File: config.mk
export PLATFORM = ihp-sg13g2
export DESIGN_NAME = lsu_queue
export DESIGN_NICKNAME = d
export VERILOG_FILES = /design/src/rtl/lsu_queue.sv
export SDC_FILE = /design/constraint.sdc
export NUM_CORES = 1
export LEC_CHECK = 0
export BUFFER_PORTS_ARGS = -buffer_cell sg13g2_buf_2
export CAP_MARGIN = 15
export CORE_AREA = 18 18 255 211
export DETAILED_ROUTE_END_ITERATION = 10
export DIE_AREA = 0 0 273 229
export HOLD_SLACK_MARGIN = 0.03
export PLACE_DENSITY = 0.86
export SETUP_SLACK_MARGIN = 0.1
export SYNTH_ARGS = -nofsm -noshare
export SYNTH_HDL_FRONTEND = slang
export SYNTH_SLANG_ARGS = --single-unit
File: constraint.sdc
create_clock -name clk -period 1.89 [get_ports clk]
set_input_delay 0.189 -clock clk [delete_from_list [all_inputs] [get_ports clk]]
set_output_delay 0.189 -clock clk [all_outputs]
set_load 0.01 [all_outputs]
File: src/rtl/lsu_queue.sv
// lsu_queue: in-order load/store queue between a core and a data memory.
//
// A circular buffer of DEPTH_P entries holds requests in enqueue order.
// The entries move through three regions: queued (not yet issued), in flight
// (issued and waiting for a memory response), and a single response register
// that holds the result until the core consumes it. count_o covers all three.
//
// Ports:
//   clk, reset                    clock; synchronous active-low reset
//   req_valid_i/req_ready_o       core request handshake
//   req_wen_i, req_byte_i         store flag, byte-not-word flag
//   req_addr_i, req_wdata_i       byte address, store data
//   flush_i                       drop every request not yet issued
//   mem_valid_o, mem_yumi_i       head request to memory / memory accepts it
//   mem_wen_o, mem_byte_o         head store / byte flags
//   mem_addr_o, mem_wdata_o       head address / store data
//   mem_resp_valid_i/_data_i      memory response
//   mem_resp_yumi_o               block consumes the memory response
//   resp_valid_o/resp_yumi_i      response to core handshake
//   resp_data_o, resp_is_store_o  load data (0 for stores), store marker
//   count_o                       occupancy
//   err_o                         sticky: response arrived with nothing in flight
//
// Configuration macro: LSU_BYTE_SEXT_EN -- when defined, byte loads are
// sign-extended from bit 7; otherwise they are zero-extended.
module lsu_queue #(
  parameter int DEPTH_P      = 4,
  parameter int ADDR_WIDTH_P = 32,
  parameter int DATA_WIDTH_P = 32
) (
  input  logic                        clk,
  input  logic                        reset,
  input  logic                        req_valid_i,
  output logic                        req_ready_o,
  input  logic                        req_wen_i,
  input  logic                        req_byte_i,
  input  logic [ADDR_WIDTH_P-1:0]     req_addr_i,
  input  logic [DATA_WIDTH_P-1:0]     req_wdata_i,
  input  logic                        flush_i,
  output logic                        mem_valid_o,
  output logic                        mem_wen_o,
  output logic                        mem_byte_o,
  output logic [ADDR_WIDTH_P-1:0]     mem_addr_o,
  output logic [DATA_WIDTH_P-1:0]     mem_wdata_o,
  input  logic                        mem_yumi_i,
  input  logic                        mem_resp_valid_i,
  input  logic [DATA_WIDTH_P-1:0]     mem_resp_data_i,
  output logic                        mem_resp_yumi_o,
  output logic                        resp_valid_o,
  output logic [DATA_WIDTH_P-1:0]     resp_data_o,
  output logic                        resp_is_store_o,
  input  logic                        resp_yumi_i,
  output logic [$clog2(DEPTH_P):0]    count_o,
  output logic                        err_o
);

  localparam int PTR_W = $clog2(DEPTH_P);
  localparam int CNT_W = PTR_W + 1;

  typedef struct packed {
    logic                    wen;
    logic                    is_byte;
    logic [ADDR_WIDTH_P-1:0] addr;
    logic [DATA_WIDTH_P-1:0] wdata;
  } entry_t;

  entry_t             entry_r [DEPTH_P];
  logic [PTR_W-1:0]   wr_ptr_r, iss_ptr_r, ret_ptr_r;
  logic [CNT_W-1:0]   n_q_r, n_if_r, count_r;
  logic               resp_valid_r, resp_is_store_r, err_r;
  logic [DATA_WIDTH_P-1:0] resp_data_r;

  logic               enq_s, head_avail_s, issue_s, if_empty_s, pop_s, consume_s;
  logic [PTR_W-1:0]   wr_ptr_nxt_s, iss_ptr_nxt_s, ret_ptr_nxt_s;
  logic [CNT_W-1:0]   n_q_nxt_s, n_if_nxt_s, count_nxt_s;
  logic               resp_valid_nxt_s;
  entry_t             head_s, ret_entry_s;
  logic [7:0]         byte_s;
  logic [DATA_WIDTH_P-1:0] load_data_s;
  logic               load_store_s;

  // Handshake decode and next-state computation for pointers and counters.
  always_comb begin
    head_s       = entry_r[iss_ptr_r];
    ret_entry_s  = entry_r[ret_ptr_r];
    head_avail_s = (n_q_r != {CNT_W{1'b0}});
    if_empty_s   = (n_if_r == {CNT_W{1'b0}});

    req_ready_o     = reset & (count_r < CNT_W'(DEPTH_P)) & ~flush_i;
    mem_valid_o     = reset & head_avail_s & ~flush_i;
    mem_resp_yumi_o = reset & mem_resp_valid_i & (~resp_valid_r | resp_yumi_i | if_empty_s);

    enq_s     = req_valid_i & req_ready_o;
    // The head is taken whenever memory accepts it, even in a flush cycle:
    // an accepted head counts as issued and survives the flush.
    issue_s   = reset & mem_yumi_i & head_avail_s;
    pop_s     = mem_resp_yumi_o & ~if_empty_s;
    consume_s = resp_valid_r & resp_yumi_i;

    iss_ptr_nxt_s = iss_ptr_r + PTR_W'(issue_s);
    ret_ptr_nxt_s = ret_ptr_r + PTR_W'(pop_s);
    n_if_nxt_s    = n_if_r + CNT_W'(issue_s) - CNT_W'(pop_s);

    if (flush_i) begin
      // Un-issued entries vanish: rewind the write pointer to the issue point.
      n_q_nxt_s    = {CNT_W{1'b0}};
      wr_ptr_nxt_s = iss_ptr_nxt_s;
    end else begin
      n_q_nxt_s    = n_q_r + CNT_W'(enq_s) - CNT_W'(issue_s);
      wr_ptr_nxt_s = wr_ptr_r + PTR_W'(enq_s);
    end

    resp_valid_nxt_s = pop_s | (resp_valid_r & ~consume_s);
    count_nxt_s      = n_q_nxt_s + n_if_nxt_s + CNT_W'(resp_valid_nxt_s);
  end

  // Format the memory response for the oldest in-flight entry.
  always_comb begin
    byte_s = mem_resp_data_i[7:0];
    if (ret_entry_s.wen) begin
      load_data_s  = {DATA_WIDTH_P{1'b0}};
      load_store_s = 1'b1;
    end else if (ret_entry_s.is_byte) begin
`ifdef LSU_BYTE_SEXT_EN
      load_data_s  = DATA_WIDTH_P'(signed'(byte_s));
`else
      load_data_s  = DATA_WIDTH_P'(byte_s);
`endif
      load_store_s = 1'b0;
    end else begin
      load_data_s  = mem_resp_data_i;
      load_store_s = 1'b0;
    end
  end

  // Request storage; slots are only written on enqueue, so no reset is needed.
  always_ff @(posedge clk) begin
    if (enq_s) begin
      entry_r[wr_ptr_r] <= '{wen: req_wen_i, is_byte: req_byte_i,
                             addr: req_addr_i, wdata: req_wdata_i};
    end
  end

  // Control state, response register and sticky error flag.
  always_ff @(posedge clk) begin
    if (!reset) begin
      wr_ptr_r        <= {PTR_W{1'b0}};
      iss_ptr_r       <= {PTR_W{1'b0}};
      ret_ptr_r       <= {PTR_W{1'b0}};
      n_q_r           <= {CNT_W{1'b0}};
      n_if_r          <= {CNT_W{1'b0}};
      count_r         <= {CNT_W{1'b0}};
      resp_valid_r    <= 1'b0;
      resp_data_r     <= {DATA_WIDTH_P{1'b0}};
      resp_is_store_r <= 1'b0;
      err_r           <= 1'b0;
    end else begin
      wr_ptr_r     <= wr_ptr_nxt_s;
      iss_ptr_r    <= iss_ptr_nxt_s;
      ret_ptr_r    <= ret_ptr_nxt_s;
      n_q_r        <= n_q_nxt_s;
      n_if_r       <= n_if_nxt_s;
      count_r      <= count_nxt_s;
      resp_valid_r <= resp_valid_nxt_s;
      if (pop_s) begin
        resp_data_r     <= load_data_s;
        resp_is_store_r <= load_store_s;
      end
      if (mem_resp_yumi_o && if_empty_s) begin
        err_r <= 1'b1;
      end
    end
  end

  assign mem_wen_o       = head_s.wen;
  assign mem_byte_o      = head_s.is_byte;
  assign mem_addr_o      = head_s.addr;
  assign mem_wdata_o     = head_s.wdata;
  assign resp_valid_o    = resp_valid_r;
  assign resp_data_o     = resp_data_r;
  assign resp_is_store_o = resp_is_store_r;
  assign count_o         = count_r;
  assign err_o           = err_r;

endmodule
==> reports/qor_table.md, run 1 <==
| Result | Value |
| --- | --- |
| Run status | completed |
| Most used DFF post-synth | dfrbpq_1 |
| Io pins | 212 |
| Total negative setup slack | 0 ns |
| Classification of the worst setup path | flop to primary output |
| Number of buffers and inverters on the critical path | 3 |
| Number of max-slew violations in the final report | 0 |
| Final number of setup-violating endpoints | 0 |
| Drt first pass iters | 4 |
| Number of cells on the worst hold path | 3 |
| Hold buffer count at cts | 0 |
| Worst VDD drop | 6.280 mV |
| Fin crit period | 1.633 ns |
| Reg2Reg Capture Point | entry_r[1][52] |
| Minimum hold slack | 0.07274 ns |
| I/O Buffers | 211 |
| N_taps | 0 |
| Remaining global-route overflow | 0 |
| Routed Metal4 length | 378 um |
| Distinct cells, synth | 33 |
| Pins over their fanout limit | 0 |
| R2R depth | 7 |
| Post-CTS setup repair buffer count | 0 |
| Final period util | 86.39% |
| Worst hold path endpoint | resp_data_o[10] |
| Number of antenna violations at the first check in global routing | 0 |
| Unrepaired setup endpoints after global routing | no |
| Number of design-rule violations left by the first detailed-router iteration | 363 |
| Cell at the root of the clock tree | buf_8 |
| Final layout net count | 1594 |
| Origin of the critical flop-to-flop path | count_o[2] |
| Number of synthesized register bits | 314 |
| Die area | 0.06252 sq mm |
| Wire length after detailed routing | 46730 um |
| Setup slack of the most critical reg-to-reg path | 0.33 ns |
| TritonCTS clock tree | done |
| Drt drc | 0 |
| Number of fillers in the final layout | 1799 |
| Global-route wire length before repair | 71420 um |
| Metal3 Wirelength | 21070 um |
| FMAX | 612.5 MHz |
| Crit-path max cell delay | 0.30 ns |
| CP cell instances | buf_4 -> buf_1 -> mux4_1 -> buf_2 |
| Ratio of total power to cell area | 565.8 mW/mm^2 |
| Cell type group with the largest total delay on the critical path | buffers and inverters |
| Register area share after synthesis | 61.04% |
| Overall track demand over capacity in global routing | 9.710% |
| Layout overhead on the synthesized area | 25.21% |
| Placeable core region | 0.04473 sq mm |
| Number of standard cells after synthesis | 891 |
| Highest-delay cell along the critical path | mux4_1 |
| Clock latency on the worst-skew pair | 0.30 ns |
| Lkg Pwr | 1070 nW |
| Critical Path Sink Type | primary output |
| Die W | 273 um |
| Final cell utilization of the core | 70.55% |
| Required time of the critical path | 1.70 ns |
| Total of cells resized after clock tree synthesis | 0 |
| Rel. slew slack | 83.95% |
| Skew final | 0.005860 ns |
| Tightest Pin Transition | 0.4024 ns |
| Starting utilization of the core area | 56.35% |
| Largest net degree at the start of global routing | 9 |
| Worst setup SP type | flop |
| Classification of the worst-slack hold path | primary input to flop |
| Post-Syn Area | 0.02520 sq mm |
| Metal2 Wirelength | 25260 um |
| Antenna diode count | 0 |
| Antenna viol nets, final | 0 |
| Number of buffers on the longest clock path | 3 |
| Htree depth | 3 |
| Vias in the first global route | 9636 |
| Register clock-pin slew on the reported worst setup and hold paths | 0.03 ns |
| Clock buffers created by TritonCTS | 49 |
| Average vias per placed instance | 5.706 |
| Top fanout value on the critical path | 8 |
| Max-cap check violation count | 0 |
| Mean area per synthesized cell | 28.29 sq um |
| Number of failing hold endpoints at the final stage | 0 |
| CTS Sinks | 314 |
| Ys Warns | 1 |
| Fraction of final layout cells sized beyond drive strength 1 | 19.69% |
| Launch point of the worst hold path | mem_resp_data_i[10] |
| Number of rows in the core area | 50 |
| Global placement routability congestion | 0.5013 |
| Arrival time worst endpoint | 1.44 ns |
| HPWL after detailed placement | 35950 um |
| DR vias | 8490 |
| Die boundary height | 229 um |
| DR WL/cell | 31.40 um |
worst max path at each step:
stage                      start         endpoint  slack [ns]  depth (start not counted)
finish              iss_ptr_r[0]  mem_wdata_o[29]        0.26                          4
global route        iss_ptr_r[0]  mem_wdata_o[29]        0.12                          4
CTS                 iss_ptr_r[0]   mem_addr_o[23]        0.17                          4
detailed placement         reset   entry_r[1][52]        0.25                          8
global placement           reset   entry_r[1][47]        0.27                          8
floorplan              n_if_r[2]       count_o[2]        0.51                         10
layout by cell type (no fill, tap or decap), types with 3 or more instances in the layout:
master	Yosys	routed
buf_1	43	69
buf_8	5	9
nor3_1	7	7
a221oi_1	3	3
xnor2_1	9	9
nor2b_1	37	37
dfrbpq_1	314	314
tiehi	1	314
o21ai_1	7	7
nand2b_1	3	3
xor2_1	4	4
nand3b_1	3	3
mux2_1	267	267
and2_1	18	18
a21o_1	3	3
mux4_1	68	68
inv_1	4	4
nor2_1	8	8
a22oi_1	33	33
nand3_1	4	4
nand2_1	4	4
buf_16	0	41
buf_4	3	4
a21oi_1	10	10
buf_2	19	231
per-layer routing:
layer	global-route usage (%)	share of wire (%)	vias to the layer above
Metal5	0	0.036	-
Metal4	0.02755	0.81	9
Metal3	15.75	45	89
Metal2	23.87	54	3898
Metal1	-	-	4494
synthesized netlist by cell type, types with 2 or more instances:
master | n | share of area (%)
a21o_1 | 3 | 0.15
a21oi_1 | 10 | 0.36
a221oi_1 | 3 | 0.17
a22oi_1 | 33 | 1.4
and2_1 | 18 | 0.65
buf_1 | 43 | 1.2
buf_2 | 19 | 0.68
buf_4 | 3 | 0.17
buf_8 | 5 | 0.47
dfrbpq_1 | 314 | 61
inv_1 | 4 | 0.086
mux2_1 | 267 | 19
mux4_1 | 68 | 10
nand2_1 | 4 | 0.12
nand2_2 | 2 | 0.086
nand2b_1 | 3 | 0.11
nand3_1 | 4 | 0.14
nand3b_1 | 3 | 0.15
nor2_1 | 8 | 0.23
nor2_2 | 2 | 0.086
nor2b_1 | 37 | 1.3
nor2b_2 | 2 | 0.10
nor3_1 | 7 | 0.25
nor3_2 | 2 | 0.13
nor4_1 | 2 | 0.086
o21ai_1 | 7 | 0.25
xnor2_1 | 9 | 0.52
xor2_1 | 4 | 0.23
sequential cells by signal, indices dropped and copies added, names as in the netlist:
name             cells
entry_r            264
resp_data_o         32
count_o              3
n_if_r               3
n_q_r                3
iss_ptr_r            2
ret_ptr_r            2
wr_ptr_r             2
err_o                1
resp_is_store_o      1
resp_valid_o         1
power breakdown:
group | internal [W] | switching, W
Clock | 0.00349 | 0.00187
Sequential | 0.0104 | 0.000393
Combinational | 0.00105 | 0.000618
Total | 0.0150 | 0.00288
worst register-to-register path: stages (launching register included):
cell,delay [ns]
dfrbpq_1,0.22
nor2b_2,0.12
and2_1,0.15
nand2_1,0.09
nor2_1,0.17
buf_2,0.22
buf_1,0.24
mux2_1,0.21
kinds of logic (layout without fill, tap and decap cells):
logic type	count (synthesis)	in the layout	share of synthesized area [%]
simple gates	98	98	3.672
xor+xnor	13	13	0.7488
compound gates	56	56	2.357
other cells	1	314	0.02880
flops	314	314	61.04
buf+inv	74	358	2.650
mux	335	335	29.50
per-stage QoR:
step / setup WS, ns / area, sq um / instances / total power, W
floorplan: 0.5073 / 27470 / 1204 / 0.01185
global route: 0.1184 / 31550 / 1488 / 0.01837
CTS: 0.1742 / 31550 / 1488 / 0.01793
finish: 0.2572 / 31550 / 1488 / 0.01785
detailed placement: 0.2455 / 29480 / 1438 / 0.01256
global placement: 0.2717 / 29480 / 1438 / 0.01247
layout make-up:
class / count / area, sq um / share of cell area [%]
clock buffer: 50 / 2072 / 6.567
inverter: 4 / 21.77 / 0.06900
multi-input combinational: 502 / 9145 / 28.98
sequential: 314 / 15380 / 48.75
tie: 314 / 2279 / 7.222
timing repair buffer: 304 / 2654 / 8.412
No activity file was read; power rests on OpenSTA's default activity.
==> run 2, diff against run 1 <==
==> constraint.sdc (replaced) <==
create_clock -name clk -period 1.89 [get_ports clk]
set_input_delay 0.378 -clock clk [delete_from_list [all_inputs] [get_ports clk]]
set_output_delay 0.378 -clock clk [all_outputs]
set_load 0.01 [all_outputs]
==> reports/qor_table.md, run 2 (synthesis gave the netlist of run 1 again) <==
| Result | Value | Delta |
| --- | --- | --- |
| Classification of the worst-slack hold path | primary input to flop | unchanged |
| Worst VDD drop | 15.18 mV | was 6.280 mV |
| Setup slack of the most critical reg-to-reg path | 0.27 ns | was 0.33 ns |
| Register clock-pin slew on the reported worst setup and hold paths | 0.02 ns | was 0.03 ns |
| Required time of the critical path | 1.51 ns | was 1.70 ns |
| DR vias | 8411 | was 8490 |
| Clk pwr share | 30.0% | about the same |
| I/O Buffers | 211 | unchanged |
| Skew final | 0.006182 ns | was 0.005860 ns |
| Die boundary height | 229 um | unchanged |
| Sequential cell area | 0.01539 sq mm | was 0.01538 sq mm |
| Final cell utilization of the core | 71.01% | was 70.55% |
| DR WL/cell | 30.78 um | was 31.40 um |
| Antenna viol nets, final | 0 | unchanged |
| CP cell instances | buf_4 -> buf_8 -> mux4_1 -> buf_2 | was buf_4 -> buf_1 -> mux4_1 -> buf_2 |
| Overall track demand over capacity in global routing | 9.430% | was 9.710% |
| Classification of the worst setup path | flop to primary output | unchanged |
| Combinational share of power | 9.3% | about the same |
| Die W | 273 um | unchanged |
| Number of failing hold endpoints at the final stage | 0 | unchanged |
| Wire length after detailed routing | 45870 um | was 46730 um |
| Origin of the critical flop-to-flop path | n_if_r[0] | was count_o[2] |
| Number of fillers in the final layout | 1786 | was 1799 |
| Die area | 0.06252 sq mm | unchanged |
| Cell at the root of the clock tree | buf_8 | unchanged |
| Lkg Pwr | 1062 nW | was 1070 nW |
| N_taps | 0 | unchanged |
| Drt first pass iters | 4 | unchanged |
| Final period util | 87.62% | was 86.39% |
| Area occupied by multi-input gates | 0.009145 sq mm | unchanged |
| Highest-delay cell along the critical path | mux4_1 | unchanged |
| Max-cap check violation count | 0 | unchanged |
| R2R depth | 7 | unchanged |
| Max layer used | Metal4 | was Metal5 |
| Worst hold path endpoint | resp_data_o[20] | was resp_data_o[10] |
| Number of design-rule violations left by the first detailed-router iteration | 311 | was 363 |
| Reg2Reg Capture Point | resp_data_o[12] | was entry_r[1][52] |
| Top fanout value on the critical path | 8 | unchanged |
| Layout overhead on the synthesized area | 26.03% | was 25.21% |
| Io pins | 212 | unchanged |
| Flip-flop count of the largest register, all copies and words added | 264 | unchanged |
| Fraction of final layout cells sized beyond drive strength 1 | 20.94% | was 19.69% |
| Metal3 Wirelength | 21070 um | unchanged |
| Cell internal pwr | 0.01498 W | about the same |
| Routed Metal4 length | 503 um | was 378 um |
| Most common cell after layout, fill and taps aside | tiehi |  |
| Largest register by flop count | entry_r | unchanged |
| HPWL after detailed placement | 35160 um | was 35950 um |
| Placeable core region | 0.04473 sq mm | unchanged |
| Number of antenna violations at the first check in global routing | 0 | unchanged |
| Sequential share of power | 60.6% | was 60.7% |
| Fraction of power spent switching nets | 16.01% | was 16.11% |
| Launch point of the worst hold path | mem_resp_data_i[20] | was mem_resp_data_i[10] |
| Largest net degree at the start of global routing | 9 | unchanged |
| CTS Sinks | 314 | unchanged |
| Metal2 Wirelength | 24300 um | was 25260 um |
| Total negative setup slack | 0 ns | unchanged |
| Number of buffers and inverters on the critical path | 3 | unchanged |
| Rel. slew slack | 84.76% | was 83.95% |
| Final Instance Area | 0.03176 sq mm | was 0.03155 sq mm |
| Pins over their fanout limit | 0 | unchanged |
| Number of buffers on the longest clock path | 3 | unchanged |
| Vias in the first global route | 9535 | was 9636 |
| Cell type group with the largest total delay on the critical path | buffers and inverters | unchanged |
| Tightest Pin Transition | 0.3821 ns | was 0.4024 ns |
| Htree depth | 3 | unchanged |
| Final number of setup-violating endpoints | 0 | unchanged |
| Post-CTS setup repair buffer count | 0 | unchanged |
| Final layout net count | 1596 | was 1594 |
| Starting utilization of the core area | 56.35% | unchanged |
| Critical Path Sink Type | primary output | unchanged |
| Ratio of total power to cell area | 561.7 mW/mm^2 | was 565.8 mW/mm^2 |
| Global placement routability congestion | 0.5137 | was 0.5013 |
| Unrepaired setup endpoints after global routing | no | unchanged |
| Most frequent cells in the layout | 314 x tiehi, 312 x dfrbpq_1, 267 x mux2_1, 234 x buf_2, 68 x mux4_1 | was 314 x dfrbpq_1, 314 x tiehi, 267 x mux2_1, 231 x buf_2, 69 x buf_1 |
| Global-route wire length before repair | 69490 um | was 71420 um |
| Number of max-slew violations in the final report | 0 | unchanged |
| Run status | completed | unchanged |
| NetSw | 0.002857 W | was 0.002876 W |
| Clock latency on the worst-skew pair | 0.30 ns | about the same |
| Drt drc | 0 | unchanged |
| Fin crit period | 1.656 ns | was 1.633 ns |
| Worst setup SP type | flop | unchanged |
| Clock buffers created by TritonCTS | 49 | unchanged |
| Antenna diode count | 0 | unchanged |
| Arrival time worst endpoint | 1.28 ns | was 1.44 ns |
| Crit-path max cell delay | 0.27 ns | was 0.30 ns |
| TritonCTS clock tree | done | unchanged |
| Placed Instance Area | 0.02968 sq mm | was 0.02948 sq mm |
| Number of rows in the core area | 50 | unchanged |
| Remaining global-route overflow | 0 | unchanged |
| Number of cells on the worst hold path | 3 | unchanged |
| Average vias per placed instance | 5.645 | was 5.706 |
| FMAX | 603.9 MHz | was 612.5 MHz |
==> run 2: cell type report <==
class / count / share of cell area (%)
Clock buffer: 50 / 6.524
Inverter: 4 / 0.06855
Tie cell: 314 / 7.175
Timing Repair Buffer: 306 / 8.997
Multi-Input combinational cell: 502 / 28.79
Sequential cell: 314 / 48.44
==> run 2: through the flow <==
stage | hold slack (ns) | std cells | setup slack, ns | total power [W]
after floorplan | 0.2869 | 1204 | 0.3235 | 0.01185
after global placement | 0.2811 | 1440 | 0.1469 | 0.01247
after detailed placement | 0.2878 | 1440 | 0.1119 | 0.01255
after CTS | 0.2336 | 1490 | 0.1282 | 0.01790
after global routing | 0.2337 | 1490 | 0.1165 | 0.01833
final | 0.2634 | 1490 | 0.2340 | 0.01784
==> run 2: worst min-delay path: stages <==
cell	delay, ns
buf_2	0.06
a22oi_1	0.06
nor2b_1	0.03
==> run 2: what timing repair did <==
item                       4_1_cts  5_1_grt
setup endpoints to repair        7       14
hold buffers                     0        0
pin swaps                        0        0
resized for setup                1        3
==> run 2: layer usage <==
metal	vias up	global-route usage (%)
Metal2	3838	22.62
Metal1	4493	-
Metal5	-	0
Metal4	0	0.08266
Metal3	80	15.70
==> run 2: power by group through the flow <==
stage / Combinational, W / Sequential [W] / Clock, W
floorplan: 0.00112 / 0.0107 / 0
global placement: 0.00162 / 0.0109 / 0
global route: 0.00181 / 0.0109 / 0.00562
detailed placement: 0.00165 / 0.0109 / 0
CTS: 0.00167 / 0.0108 / 0.00540
finish: 0.00167 / 0.0108 / 0.00536
==> run 2: worst max-delay path by stage <==
stage                  from         endpoint  slack, ns  cells past startpoint
2_1_floorplan         reset       count_o[2]       0.32                     10
3_3_place_gp          reset   entry_r[0][31]       0.15                      7
3_5_place_dp          reset  resp_data_o[14]       0.11                      8
4_1_cts        iss_ptr_r[1]  mem_wdata_o[24]       0.13                      4
5_1_grt           n_if_r[0]  resp_data_o[12]       0.12                      7
6_report       iss_ptr_r[0]  mem_wdata_o[26]       0.23                      4
==> run 3, diff against run 2 <==
--- a/config.mk
+++ b/config.mk
@@ -13,6 +13,7 @@
 export HOLD_SLACK_MARGIN = 0.03
 export PLACE_DENSITY = 0.86
 export SETUP_SLACK_MARGIN = 0.1
+export SKIP_CTS_REPAIR_TIMING = 1
 export SYNTH_ARGS = -nofsm -noshare
 export SYNTH_HDL_FRONTEND = slang
 export SYNTH_SLANG_ARGS = --single-unit
==> constraint.sdc (replaced) <==
create_clock -name clk -period 1.8 [get_ports clk]
set_input_delay 0.36 -clock clk [delete_from_list [all_inputs] [get_ports clk]]
set_output_delay 0.36 -clock clk [all_outputs]
set_load 0.01 [all_outputs]
==> reports/qor_table.md, run 3 (synthesis gave the netlist of run 1 again) <==
| Result | Value | Delta |
| --- | --- | --- |
| Overall track demand over capacity in global routing | 9.458% | was 9.430% |
| Vias in the first global route | 9524 | was 9535 |
| Final layout net count | 1597 | was 1596 |
| HPWL after detailed placement | 35260 um | was 35160 um |
| Most frequent cells in the layout | 314 x tiehi, 313 x dfrbpq_1, 267 x mux2_1, 245 x buf_2, 68 x mux4_1 | was 314 x tiehi, 312 x dfrbpq_1, 267 x mux2_1, 234 x buf_2, 68 x mux4_1 |
| Crit-path max cell delay | 0.31 ns | was 0.27 ns |
| Final number of setup-violating endpoints | 0 | unchanged |
| Final Worst Setup Slack | 0.1696 ns | was 0.2340 ns |
| Number of max-slew violations in the final report | 0 | unchanged |
| Tightest Pin Transition | 0.3333 ns | was 0.3821 ns |
| Fraction of power spent switching nets | 16.15% | was 16.01% |
| Register clock-pin slew on the reported worst setup and hold paths | 0.02 ns | about the same |
| Clk pwr share | 30.1% | was 30.0% |
| Final cell utilization of the core | 71.01% | about the same |
| Classification of the worst-slack hold path | primary input to flop | unchanged |
| Cell at the root of the clock tree | buf_8 | unchanged |
| CP cell instances | buf_8 -> buf_2 -> mux4_1 -> buf_2 | was buf_4 -> buf_8 -> mux4_1 -> buf_2 |
| Global placement routability congestion | 0.5131 | was 0.5137 |
| Clock buffers created by TritonCTS | 49 | unchanged |
| Number of buffers on the longest clock path | 3 | unchanged |
| Rel. slew slack | 86.71% | was 84.76% |
| Flip-flop count of the largest register, all copies and words added | 264 | unchanged |
| Drt drc | 0 | unchanged |
| Required time of the critical path | 1.44 ns | was 1.51 ns |
| Top fanout value on the critical path | 7 | was 8 |
| Fraction of final layout cells sized beyond drive strength 1 | 21.33% | was 20.94% |
| Worst slack at placement | -0.02537 ns | was 0.1119 ns |
| Cell internal pwr | 0.01573 W | was 0.01498 W |
| Arrival time worst endpoint | 1.27 ns | was 1.28 ns |
| NetSw | 0.003030 W | was 0.002857 W |
| Die area | 0.06252 sq mm | unchanged |
| Number of failing hold endpoints at the final stage | 0 | unchanged |
| Remaining global-route overflow | 0 | unchanged |
| Most common cell after layout, fill and taps aside | tiehi | unchanged |
| Antenna diode count | 0 | unchanged |
| Die W | 273 um | unchanged |
| Ratio of total power to cell area | 590.8 mW/mm^2 | was 561.7 mW/mm^2 |
| Placeable core region | 0.04473 sq mm | unchanged |
| Drt first pass iters | 4 | unchanged |
| Die boundary height | 229 um | unchanged |
| Lkg Pwr | 1056 nW | was 1062 nW |
| Number of design-rule violations left by the first detailed-router iteration | 342 | was 311 |
| Wire length after detailed routing | 46330 um | was 45870 um |
| CTS Sinks | 314 | unchanged |
| Pins over their fanout limit | 0 | unchanged |
| Fin crit period | 1.630 ns |  |
| Io pins | 212 | unchanged |
| Clock latency on the worst-skew pair | 0.31 ns | was 0.30 ns |
| Highest-delay cell along the critical path | mux4_1 | unchanged |
| Htree depth | 3 | unchanged |
| Worst VDD drop | 12.67 mV | was 15.18 mV |
| Number of antenna violations at the first check in global routing | 0 | unchanged |
| Placed Instance Area | 0.02966 sq mm | was 0.02968 sq mm |
| Sequential share of power | 60.6% | about the same |
| DR WL/cell | 31.07 um | was 30.78 um |
| Global-route wire length before repair | 69600 um | was 69490 um |
| Largest net degree at the start of global routing | 9 | unchanged |
| TritonCTS clock tree | done | unchanged |
| Worst setup SP type | flop | unchanged |
| Skew final | 0.01437 ns | was 0.006182 ns |
| Total Power | 0.01876 W | was 0.01784 W |
| Unrepaired setup endpoints after global routing | no | unchanged |
| Antenna viol nets, final | 0 | unchanged |
| Final period util | 90.58% |  |
| DR vias | 8487 | was 8411 |
| Final Instance Area | 0.03176 sq mm | about the same |
| N_taps | 0 | unchanged |
| Max-cap check violation count | 0 | unchanged |
| Layout overhead on the synthesized area | 26.01% | was 26.03% |
| I/O Buffers | 211 | unchanged |
| Starting utilization of the core area | 56.35% | unchanged |
| FMAX | 613.3 MHz |  |
| Largest register by flop count | entry_r | unchanged |
| Classification of the worst setup path | flop to primary output | unchanged |
| Number of rows in the core area | 50 | unchanged |
| Cell repeated most along the worst path | buf_2 |  |
| Run status | completed | unchanged |
| Average vias per placed instance | 5.692 | was 5.645 |
| Combinational share of power | 9.3% | about the same |
| Critical Path Sink Type | primary output | unchanged |
-- run 3: cell count changes in the layout (fill, tap and decap cells not counted), sizes merged --
cell	previous run	this run
buf	356	357
-- run 3: power by group through the flow --
stage	clock network, W	logic (W)	registers (W)
2_1_floorplan	0	0.00118	0.0113
3_3_place_gp	0	0.00170	0.0114
3_5_place_dp	0	0.00173	0.0114
4_1_cts	0.00569	0.00176	0.0114
5_1_grt	0.00592	0.00189	0.0115
6_report	0.00565	0.00174	0.0114
-- run 3: routing by layer --
layer   vias up  wire, um  GRT usage [%]
Metal1     4498         -              -
Metal2     3871     24500          22.72
Metal3      118     21180          15.68
Metal4        0       647         0.1309
Metal5        -         0              0
-- run 3: through the flow --
step           std cells  hold slack [ns]  TNS, ns
4_1_cts             1491           0.2066        0
6_report            1491           0.2365        0
5_1_grt             1491           0.2010        0
3_3_place_gp        1441           0.2817        0
2_1_floorplan       1204           0.2869        0
3_5_place_dp        1441           0.2882  -0.1075
-- run 3: worst paths after layout --
check	cells after the start	startpoint	to	slack, ns
worst max-delay path	4	iss_ptr_r[0]	mem_addr_o[15]	0.17
worst min-delay path	3	mem_resp_data_i[14]	resp_data_o[14]	0.24
worst max register to register	8	n_if_r[0]	resp_data_o[31]	0.25
worst min register to register	2	err_o	err_o	0.30
-- run 3: critical path, delay by kind of cell (launching register included) --
kind	cells	cell delay (ns)
buf+inv	3	0.43
mux	1	0.31
flops	1	0.23
-- run 3: area by class of cell --
| cell class | instances | area, sq um |
|---|---|---|
| clock buffer | 50 | 2072 |
| sequential | 314 | 15380 |
| multi-input combinational | 502 | 9145 |
| tie | 314 | 2279 |
| timing repair buffer | 307 | 2856 |
| inverter | 4 | 21.77 |
| fill | 1813 | 12970 |
